<file path="config.mk">
export PLATFORM = ihp-sg13g2
export DESIGN_NAME = parking_ledger
export DESIGN_NICKNAME = d
export VERILOG_FILES = /design/src/rtl/parking_pkg.sv /design/src/rtl/parking_fee_calc.sv /design/src/rtl/parking_ledger.sv
export SDC_FILE = /design/constraint.sdc
export NUM_CORES = 1
export LEC_CHECK = 0
export ABC_AREA = 1
export BUFFER_PORTS_ARGS = -buffer_cell sg13g2_buf_2
export CORE_MARGIN = 20
export CORE_UTILIZATION = 55
export DETAILED_ROUTE_END_ITERATION = 8
export GPL_TIMING_DRIVEN = 0
export PLACE_DENSITY = 0.78
export SETUP_SLACK_MARGIN = 0.05
export SYNTH_ARGS = -nofsm -noshare
export SYNTH_HDL_FRONTEND = slang
export SYNTH_SLANG_ARGS = --single-unit
export TNS_END_PERCENT = 1
</file>
<file path="constraint.sdc">
create_clock -name clk -period 6.3 [get_ports clk]
set_input_delay 0.63 -clock clk [delete_from_list [all_inputs] [get_ports clk]]
set_output_delay 0.63 -clock clk [all_outputs]
set_load 0.01 [all_outputs]
</file>
<file path="src/rtl/parking_pkg.sv">
// Shared types and helpers for the parking slot ledger.
package parking_pkg;

    typedef enum logic [1:0] {
        IDLE,
        LOOKUP,
        CALC,
        DONE
    } state_t;

    localparam int DEFAULT_N_SLOTS = 6;
    localparam int DEFAULT_SLOT_W  = 4;
    localparam int DEFAULT_TIME_W  = 11;
    localparam int DEFAULT_FEE_W   = 16;
    localparam int DEFAULT_RATE    = 1;
    localparam int DEFAULT_GRACE   = 0;

    // Slot IDs are 1-based; 0 is reserved as "no slot".
    function automatic logic slot_valid(input logic [31:0] slot, input int n_slots);
        return (slot != 32'd0) && (slot <= 32'(n_slots));
    endfunction

    function automatic logic fee_overflow(input logic [63:0] product, input int fee_w);
        return (fee_w < 64) && ((product >> fee_w) != 64'd0);
    endfunction

endpackage

</file>
<file path="src/rtl/parking_fee_calc.sv">
// Combinational fee: grace subtract, per-unit multiply and clamp to the fee width.
module parking_fee_calc
    import parking_pkg::*;
#(
    parameter int TIME_W = DEFAULT_TIME_W,
    parameter int FEE_W  = DEFAULT_FEE_W,
    parameter int RATE   = DEFAULT_RATE,
    parameter int GRACE  = DEFAULT_GRACE
) (
    input  logic [TIME_W-1:0] elapsed,
    output logic [FEE_W-1:0]  fee,
    output logic              sat
);

    // Wide enough that billable * RATE can never wrap.
    localparam int PROD_W = TIME_W + $clog2(RATE + 1);

    logic [PROD_W-1:0] billable;
    logic [PROD_W-1:0] product;

    // NOTE: every output is assigned a default first so no latch is inferred.
    always_comb begin
        billable = '0;
        if (32'(elapsed) > 32'(GRACE))
            billable = PROD_W'(32'(elapsed) - 32'(GRACE));
        product = billable * PROD_W'(RATE);
        sat     = fee_overflow(64'(product), FEE_W);
        fee     = sat ? '1 : FEE_W'(product);
    end

endmodule

</file>
<file path="src/rtl/parking_ledger.sv">
// N-slot parking ledger: check-in timestamps, wrap-safe elapsed time and billed fee.
module parking_ledger
    import parking_pkg::*;
#(
    parameter int N_SLOTS = DEFAULT_N_SLOTS,
    parameter int SLOT_W  = DEFAULT_SLOT_W,
    parameter int TIME_W  = DEFAULT_TIME_W,
    parameter int FEE_W   = DEFAULT_FEE_W,
    parameter int RATE    = DEFAULT_RATE,
    parameter int GRACE   = DEFAULT_GRACE
) (
    input  logic               clk,
    input  logic               rst,
    input  logic [TIME_W-1:0]  timer,
    input  logic               req_valid,
    input  logic [SLOT_W-1:0]  req_slot,
    output logic               req_ready,
    output logic               done,
    output logic               evt_in,
    output logic               evt_out,
    output logic               err,
    output logic [FEE_W-1:0]   fee,
    output logic               fee_sat,
    output logic [TIME_W-1:0]  elapsed,
    output logic [N_SLOTS-1:0] occupied,
    output logic [SLOT_W-1:0]  free_count
);

    state_t state, state_next;

    logic [SLOT_W-1:0]  slot_q;
    logic [TIME_W-1:0]  t_req;
    logic [TIME_W-1:0]  stamp [N_SLOTS];
    logic [TIME_W-1:0]  stay;
    logic               in_q, out_q, err_q, sat_q;

    logic [N_SLOTS-1:0] slot_sel;
    logic [TIME_W-1:0]  slot_stamp;
    logic               slot_ok, slot_busy;
    logic [FEE_W-1:0]   calc_fee;
    logic               calc_sat;

    // One-hot decode of the latched slot; an invalid ID decodes to all zeros.
    always_comb begin
        slot_sel   = '0;
        slot_stamp = '0;
        for (int i = 0; i < N_SLOTS; i++) begin
            slot_sel[i] = (slot_q == SLOT_W'(i + 1));
            if (slot_q == SLOT_W'(i + 1))
                slot_stamp = stamp[i];
        end
        slot_ok   = slot_valid(32'(slot_q), N_SLOTS);
        slot_busy = |(occupied & slot_sel);
    end

    parking_fee_calc #(
        .TIME_W (TIME_W),
        .FEE_W  (FEE_W),
        .RATE   (RATE),
        .GRACE  (GRACE)
    ) u_fee_calc (
        .elapsed (stay),
        .fee     (calc_fee),
        .sat     (calc_sat)
    );

    // NOTE: sequential state uses non-blocking assignments so every flop samples pre-edge values.
    always_ff @(posedge clk or posedge rst) begin
        if (rst)
            state <= IDLE;
        else
            state <= state_next;
    end

    always_comb begin
        state_next = state;
        case (state)
            IDLE:    if (req_valid) state_next = LOOKUP;
            LOOKUP:  state_next = (slot_ok && slot_busy) ? CALC : DONE;
            CALC:    state_next = DONE;
            DONE:    state_next = IDLE;
            default: state_next = IDLE;
        endcase
    end

    always_comb begin
        req_ready = (state == IDLE);
        done      = (state == DONE);
        evt_in    = (state == DONE) && in_q;
        evt_out   = (state == DONE) && out_q;
        err       = (state == DONE) && err_q;
        fee_sat   = (state == DONE) && sat_q;
    end

    // NOTE: the stamp array is plain flops, so it takes the asynchronous reset like any other register.
    always_ff @(posedge clk or posedge rst) begin
        if (rst) begin
            slot_q     <= '0;
            t_req      <= '0;
            stay       <= '0;
            elapsed    <= '0;
            fee        <= '0;
            occupied   <= '0;
            in_q       <= 1'b0;
            out_q      <= 1'b0;
            err_q      <= 1'b0;
            sat_q      <= 1'b0;
            free_count <= SLOT_W'(N_SLOTS);
            for (int i = 0; i < N_SLOTS; i++)
                stamp[i] <= '0;
        end else begin
            free_count <= SLOT_W'(N_SLOTS - $countones(occupied));
            case (state)
                IDLE: begin
                    in_q  <= 1'b0;
                    out_q <= 1'b0;
                    err_q <= 1'b0;
                    sat_q <= 1'b0;
                    if (req_valid) begin
                        slot_q <= req_slot;
                        t_req  <= timer;
                    end
                end
                LOOKUP: begin
                    if (!slot_ok) begin
                        err_q <= 1'b1;
                    end else if (!slot_busy) begin
                        for (int i = 0; i < N_SLOTS; i++)
                            if (slot_sel[i]) stamp[i] <= t_req;
                        occupied <= occupied | slot_sel;
                        in_q     <= 1'b1;
                        fee      <= '0;
                        sat_q    <= 1'b0;
                    end else begin
                        // Modular subtraction keeps timer wrap-around transparent.
                        stay <= t_req - slot_stamp;
                    end
                end
                CALC: begin
                    for (int i = 0; i < N_SLOTS; i++)
                        if (slot_sel[i]) stamp[i] <= '0;
                    occupied <= occupied & ~slot_sel;
                    fee      <= calc_fee;
                    sat_q    <= calc_sat;
                    elapsed  <= stay;
                    out_q    <= 1'b1;
                end
                default: ;
            endcase
        end
    end

endmodule

</file>
==> summary.txt, run 1 <==
Outcome
  • Outcome: finished with violations
  • Failing checks: fanout limit

Routing
  • Drt pass-1 iters: 4
  • DRC: 0
  • Metal4 wire len: about 1100 um
  • DR iter-0 viols: approximately 250
  • DRT Metal2 WL: 11420 um
  • DR WL Metal3: 10160 um
  • Max Used Layer: Metal5
  • Vias: 4823
  • Drt total wl: roughly 23000 um
  • ANT nets after route: 0
  • Drt wl/cell: between 30 and 40 um
  • Vias per cell: 6.474

Clock network
  • CTS Buf Count: 49
  • Clock Tree Buf Depth: 3
  • Clk Tree Root Cell: buf_8
  • Reg clk slew, reported paths: about 20 ps
  • TritonCTS clock tree: done
  • H-tree depth: 5
  • Post-CTS Setup Inserts: 0
  • Cts repair resizes: 0
  • Worst skew pair latency: 360 ps
  • Clock sink count: approximately 130
  • CTS hold repair buffers: 0

Placement
  • Placement Cell Area: 0.01167 mm2
  • Post-DP HPWL: about 17000 um
  • GPL Wtd Cong: 0.5327
  • I/O Buffers: between 50 and 60

Pwr
  • Internal power: 2.693 mW
  • Final Power: ~3.6 mW
  • PwrDens: around 280 mW/mm2
  • Leakage: 482.6 nW
  • Comb power frac: 23.7%
  • Psw: 941.8 uW
  • Switching share of power: 25.91%
  • Reg power frac: between 40% and 50%
  • Clk pwr share: 29.0%
  • VDD IR max: 0.003336 V

Final layout
  • Share of cells above drive strength 1: approximately a fifth
  • Final core occ: 69.05%
  • Filler Cell Count: a little over 800
  • Layout area overhead: 21.61%
  • # nets final: 765
  • Footprint of the multi-input gates: about 0.0039 mm2
  • Final Cell Area: 0.01317 mm2
  • Reg area: 0.006271 mm2
  • # diodes: 0

Synth
  • Mean Syn Cell Area: 18.23 um2
  • Post-synthesis xor/xnor area fraction: between 1.5 and 2%
  • Post-Syn Instances: roughly 600
  • Synth warnings: 1
  • Multiplexer share of the synthesized area: 10.39%
  • Sequential area share after synthesis: 57.90%
  • Unique masters post-synth: 27
  • Largest family of logic cells by synthesized area: simple AND/OR/NAND/NOR gates
  • Simple logic cell fraction of the synthesized area: about 15%
  • Synthesized area: around 0.011 mm2
  • Compound-cell area share of the yosys netlist: 8.988%
  • FF+latch count, synth: 128

Floorplanning
  • FP Rows: 36
  • Core area: 0.01907 mm2
  • Die Span X: 180.3 um
  • Die area: 0.03252 mm2
  • Well Taps: 0
  • Initial cell density of the core: between 50% and 60%
  • Io pins: 61
  • Die Ht: 180.3 um

STA
  • Fmax: 382.3 MHz
  • Final setup violating endpoints: 0
  • Worst hold margin: around 300 ps
  • RSZ-0062 raised after global routing: no
  • Slew margin rel.: 86.98%
  • Hold Fails Final Rpt: 0
  • Clk_skew: 8.689 ps
  • Post-route setup TNS: 0 ps
  • Worst-Margin Slew: 326.5 ps
  • Max-fanout violation count: 1
  • Max-slew violations: 0
  • Final period util: 41.52%
  • Crit path time final: 2616 ps

Setup path
  • Crit path max fanout: 8
  • CP Capture Type: flip-flop
  • Critical path data required time: 6540 ps
  • Critical path startpoint: slot_q[0]$_DFFE_PP0P_
  • Critical Setup Path Class: reg2reg
  • CP Launch Type: flip-flop
  • FF-to-FF Start: slot_q[0]$_DFFE_PP0P_
  • Critical Path AT: 2860 ps

Flow run
  • Max-cap violations: 0

Global route
  • First-pass GRT wire length: 34880 um
  • GRT Total Usage: 9.433%
  • Initial antenna violation count: 0
  • Largest net degree at the start of global routing: 17
  • GR Overflow Total: 0
  • Vias in the first global route: 4965

Worst hold path
  • HP Class: reg2reg
  • Worst hold start: elapsed[4]$_DFFE_PP0P_
[final cells by class]
| cell class | count | share of cell area [%] |
|---|---|---|
| Buffer | 30 | 2.163 |
| Clock buffer | 49 | 11.42 |
| Inverter | 68 | 2.989 |
| Multi-Input combinational cell | 367 | 29.41 |
| Sequential cell | 128 | 47.61 |
| Tie cell | 7 | 0.3857 |
| Timing Repair Buffer | 96 | 6.020 |
[flip-flops by register name (all words and copies together), names as in the netlist]
register	cells
stamp	66
elapsed	11
fee	11
stay	11
t_req	11
occupied	6
slot_q	4
free_count	3
state	2
err_q	1
in_q	1
out_q	1
[logic make-up after synthesis]
logic type                count (synthesis)
DFF                                     128
other                                     1
AOI/OAI and AO/OA                       101
buffers and inverters                    98
xor gates and xnor gates                 13
and+or+nand+nor                         191
muxes                                    62
[worst paths after layout]
kind / slack, ps / depth (start not counted) / endpoint
setup reg to reg: 3680 / 13 / stamp[36]$_DFFE_PP0P_
setup / recovery: 3680 / 13 / stamp[36]$_DFFE_PP0P_
max in group asynchronous: 4780 / 6 / stamp[39]$_DFFE_PP0P_
hold reg to reg: 300 / 2 / elapsed[4]$_DFFE_PP0P_
min in group asynchronous: 690 / 3 / stamp[8]$_DFFE_PP0P_
hold / removal: 300 / 2 / elapsed[4]$_DFFE_PP0P_
[cell usage after synthesis, drive strengths merged]
master | n | area [um2]
dfrbpq | 128 | 6271
nor2 | 76 | 606.0
inv | 68 | 393.7
nand2 | 66 | 529.8
mux2 | 62 | 1125
o21ai | 41 | 372.0
a21oi | 31 | 281.2
buf | 30 | 284.9
nand3 | 30 | 272.2
a22oi | 27 | 292.9
xnor2 | 9 | 130.6
nor2b | 8 | 72.58
nand2b | 7 | 63.50
xor2 | 4 | 58.06
and2 | 3 | 27.22
a21o | 1 | 12.70
a221oi | 1 | 14.52
and4 | 1 | 14.52
tielo | 1 | 7.258
[power by group through the flow]
stage	logic (mW)	registers, mW	clock network [mW]
after global placement	0.783	1.72	0
after floorplan	0.566	1.71	0
after global routing	0.950	1.74	1.09
final	0.862	1.72	1.05
after detailed placement	0.842	1.72	0
after CTS	0.859	1.72	1.05
[worst max-delay path: stages, from the launching register on]
cell      delay (ps)
dfrbpq_1         220
nor2_2           110
and2_1           110
buf_2            100
buf_1            190
a22oi_1          110
and4_1           250
nand2_1          110
nand2_1          100
nand2_1          240
nor2_2           250
buf_2            180
buf_1            290
mux2_1           240
[per-stage QoR]
step	std cells	setup WS (ps)
final	745	3684
after global routing	745	3584
after CTS	745	3743
after detailed placement	696	3762
after global placement	653	2530
after floorplan	600	3273
[cell usage in the layout, fill, tap and decap left out, types with 8 or more instances in the layout]
cell type  instances
mux2_1            62
buf_2             59
nor2_2            15
buf_1             63
inv_1             63
dfrbpq_1         128
a22oi_1           27
o21ai_1           41
nor2b_1            8
buf_16            16
nand3_1           30
nand2_2           14
a21oi_1           31
nor2_1            61
nand2_1           52
buf_8             36
xnor2_1            9
[per-layer routing]
layer	vias up	global-route usage, %
Metal1	2368	-
Metal5	-	0
Metal2	2275	23.57
Metal3	174	14.94
Metal4	6	0.2469
Note: power is estimated with default switching activity, not from simulation.
==> run 2, diff against run 1 <==
ABC_AREA = 0   (was 1)
CORE_UTILIZATION = 54   (was 55)
PLACE_DENSITY = 0.79   (was 0.78)
clock period = 2.4 ns   (was 6.3 ns; I/O delays follow)
==> run 2 against run 1 <==
Against the previous run:
- the flow still finishes with violations (fanout limit)
- synthesized area increased by 10%
- sequential power increased to 2.6 times the previous value
- count of clock-buffer cells in the layout unchanged
- global-route usage increased by 0.19 points
- setup slack got worse by 3600 ps
- worst hold slack got worse by 230 ps
- via count increased by 9.6%
- non-clock buffer count increased by 41
- final area increased by 10%
- flip-flop and latch count unchanged
- register-to-register slack got worse by 3600 ps
- critical path type unchanged
- critical endpoint is now stamp[50]$_DFFE_PP0P_
- largest power group unchanged
==> summary.txt, run 2 <==
Global route
  • GR Overflow Total: 0 (unchanged)
  • Largest net degree at the start of global routing: 17 (unchanged)
  • Initial antenna violation count: 0 (unchanged)
  • GRT busiest layer: Metal2
  • Metal4 global-route usage: 0.07482% (-0.17 points)
  • First-pass GRT wire length: 39250 um (+13%)
  • GR Layer Usage Metal2: 24.75% (+1.2 points)
  • Metal3 usage: 14.82% (-0.12 points)
  • Vias in the first global route: 5445 (+9.7%)
  • GRT Total Usage: 9.624% (+0.19 points)

Floorplanning
  • Die Span X: 188.7 um (+4.6%)
  • FP Rows: 38 (+5.6%)
  • Io pins: 61 (unchanged)
  • Die area: 0.03561 mm2 (+9.5%)
  • Core area: 0.02130 mm2 (+12%)
  • Initial cell density of the core: 56.06% (-0.73 points)
  • Well Taps: 0 (unchanged)
  • Die Ht: 188.7 um (+4.6%)

Flow run
  • Max-cap violations: 0 (unchanged)

Routing
  • ANT nets after route: 0 (unchanged)
  • DRC: 0 (unchanged)
  • Vias per cell: 6.698 (+3.5%)
  • Drt pass-1 iters: 4 (unchanged)
  • Drt total wl: 25570 um (+12%)
  • DR iter-0 viols: 396 (+59%)
  • Vias: 5285 (+9.6%)
  • Drt wl/cell: 32.41 um (+6.1%)

Synth
  • Mean Syn Cell Area: 19.26 um2 (+5.6%)
  • Synth warnings: 1 (unchanged)
  • Top cells by area, synth: dfrbpq_1 (53%), mux2_1 (15%), o21ai_1 (3.0%), a21o_1 (2.8%), nor2_1 (2.4%)
  • Unique masters post-synth: 37 (+37%)
  • Ys flop type: dfrbpq_1
  • Post-Syn Instances: 620 (+4.4%)
  • Synth top area share: 52.51% (-5.4 points)
  • Synthesized area: 0.01194 mm2 (+10%)
  • Most frequent cell after synthesis: dfrbpq_1
  • Yosys top cell by area: dfrbpq_1
  • Sequential area share after synthesis: 52.51% (-5.4 points)
  • FF+latch count, synth: 128 (unchanged)
  • Top cells by count, synth: dfrbpq_1 (128), mux2_1 (96), nor2_1 (40), o21ai_1 (40), nand2_1 (37)

Final layout
  • Share of cells above drive strength 1: 19.65% (+0.048 points)
  • Layout area overhead: 21.41%
  • # nets final: 809 (+5.8%)
  • Most common cell after layout, fill and taps aside: dfrbpq_1
  • Commonest cells after routing, fill and taps aside: dfrbpq_1 (128), mux2_1 (96), buf_1 (81)
  • Non-Filler Instances: 789 (+5.9%)
  • # diodes: 0 (unchanged)
  • Max reg flops: 66 (unchanged)
  • Largest Register: stamp

Clock network
  • CTS hold repair buffers: 0 (unchanged)
  • Clk Tree Root Cell: buf_8
  • Worst skew pair latency: 370 ps (about the same)
  • Clock Tree Buf Depth: 3 (unchanged)
  • CTS Buf Count: 49 (unchanged)
  • TritonCTS clock tree: done
  • H-tree depth: 5 (unchanged)
  • Reg clk slew, reported paths: 20 ps (about the same)
  • Clock sink count: 128 (unchanged)

Outcome
  • Outcome: finished with violations
  • Failing checks: fanout limit

Setup path
  • CP Capture Type: flip-flop
  • Crit path max fanout: 8 (unchanged)
  • Critical Path AT: 2540 ps (-320 ps)
  • CP Launch Type: flip-flop
  • Critical path data required time: 2640 ps (-3900 ps)
  • Critical Setup Path Class: reg2reg

STA
  • Clk_skew: 9.720 ps (+1.031 ps)
  • Hold Fails Final Rpt: 0 (unchanged)
  • RSZ-0062 raised after global routing: yes
  • Final setup violating endpoints: 0 (unchanged)
  • Slew margin rel.: 83.80% (-3.2 points)
  • Fmax: 434.5 MHz (+14%)
  • Max-slew violations: 0 (unchanged)
  • Worst-Margin Slew: 406.3 ps (+79.87 ps)
  • Slack of the critical path: 98.34 ps (-3586 ps)
  • Final period util: 95.90% (+54 points)
  • Worst hold margin: 68.18 ps (-226.8 ps)
  • Crit path time final: 2302 ps (-314.4 ps)
  • Max-fanout violation count: 1 (unchanged)

Pwr
  • Leakage: 548.4 nW (+14%)
  • PwrDens: 755.8 mW/mm2 (+170%)
  • Final Power: 10.96 mW (+200%)
  • VDD IR max: 0.01199 V (+260%)

Worst hold path
  • HP Class: in2reg

Placement
  • Post-DP HPWL: 18910 um (+12%)
  • DP Cell Count: 729 (+4.7%)
  • I/O Buffers: 53 (unchanged)
  • DP Worst Slack: -475.2 ps (-4237 ps)
  • GPL Wtd Cong: 0.5139 (-3.5%)
[run 2: cell count changes after synthesis, moves of 15 or more]
| cell | change |
|---|---|
| nand3_1 | -19 |
| a22oi_1 | -16 |
| a21o_1 | +25 |
| buf_1 | +16 |
| mux2_1 | +34 |
| nand2_1 | -15 |
| and2_1 | +16 |
| nor2_1 | -21 |
| inv_1 | -44 |
[run 2: where the power goes]
group	internal [mW]	switching [mW]
clock	1.97	0.794
sequential	4.23	0.321
combinational	1.66	1.98
[run 2: what timing repair did]
action / in CTS / in global routing
endpoints found under the hold margin: 0 / 0
gates resized for setup: 16 / 8
setup buffers: 4 / 7
pin swaps: 4 / 3
endpoints found under the setup margin: 74 / 67
[run 2: final cells by class]
class,count,area (um2)
multi-input cells,419,5068
plain buffers,53,542.5
flip-flops and latches,128,6271
clock buffers,49,1504
tie cells,7,50.80
fillers,937,6806
inverters,19,105.2
repair buffers,114,958.0
[run 2: per-stage QoR]
step | util [%] | setup TNS (ps) | cell area [um2]
floorplan | - | 0 | 11990
global placement | 58.53 | 0 | 12470
detailed placement | 60.23 | -13950 | 12830
CTS | 67.67 | 0 | 14420
global route | 68.05 | 0 | 14500
finish | 68.05 | 0 | 14500
[run 2: cell families (layout without fill, tap and decap cells)]
family / count (synthesis) / in the layout / synth area share (%)
buf+inv: 72 / 235 / 5.409
other cells: 1 / 7 / 0.06077
flops: 128 / 128 / 52.51
mux: 96 / 96 / 14.59
xor+xnor: 25 / 25 / 3.039
compound gates: 111 / 111 / 9.933
simple gates: 187 / 187 / 14.46
[run 2: final timing paths]
kind	start	end	slack (ps)	cells after the start
max	slot_q[0]$_DFFE_PP0P_	stamp[50]$_DFFE_PP0P_	100	14
min in group asynchronous	rst	stamp[6]$_DFFE_PP0P_	270	3
max in group asynchronous	rst	stamp[54]$_DFFE_PP0P_	1530	5
min reg2reg	stay[0]$_DFFE_PP0P_	stay[0]$_DFFE_PP0P_	280	2
max reg2reg	slot_q[0]$_DFFE_PP0P_	stamp[50]$_DFFE_PP0P_	100	14
min	timer[8]	t_req[8]$_DFFE_PP0P_	70	2
[run 2: layer usage]
layer / vias to the layer above / routed length [um]
Metal1: 2583 / -
Metal2: 2522 / 13560
Metal3: 178 / 10970
Metal4: 2 / 1013
Metal5: - / 27
[run 2: worst max-delay path, cell delays in order (launching register included)]
cell,delay [ps]
dfrbpq_1,190
buf_8,90
buf_2,140
buf_4,120
buf_2,150
nor2_2,150
nand2_1,130
o21ai_1,210
nor3_2,100
a21oi_2,140
or3_1,110
buf_1,120
buf_2,140
buf_2,180
mux2_1,200
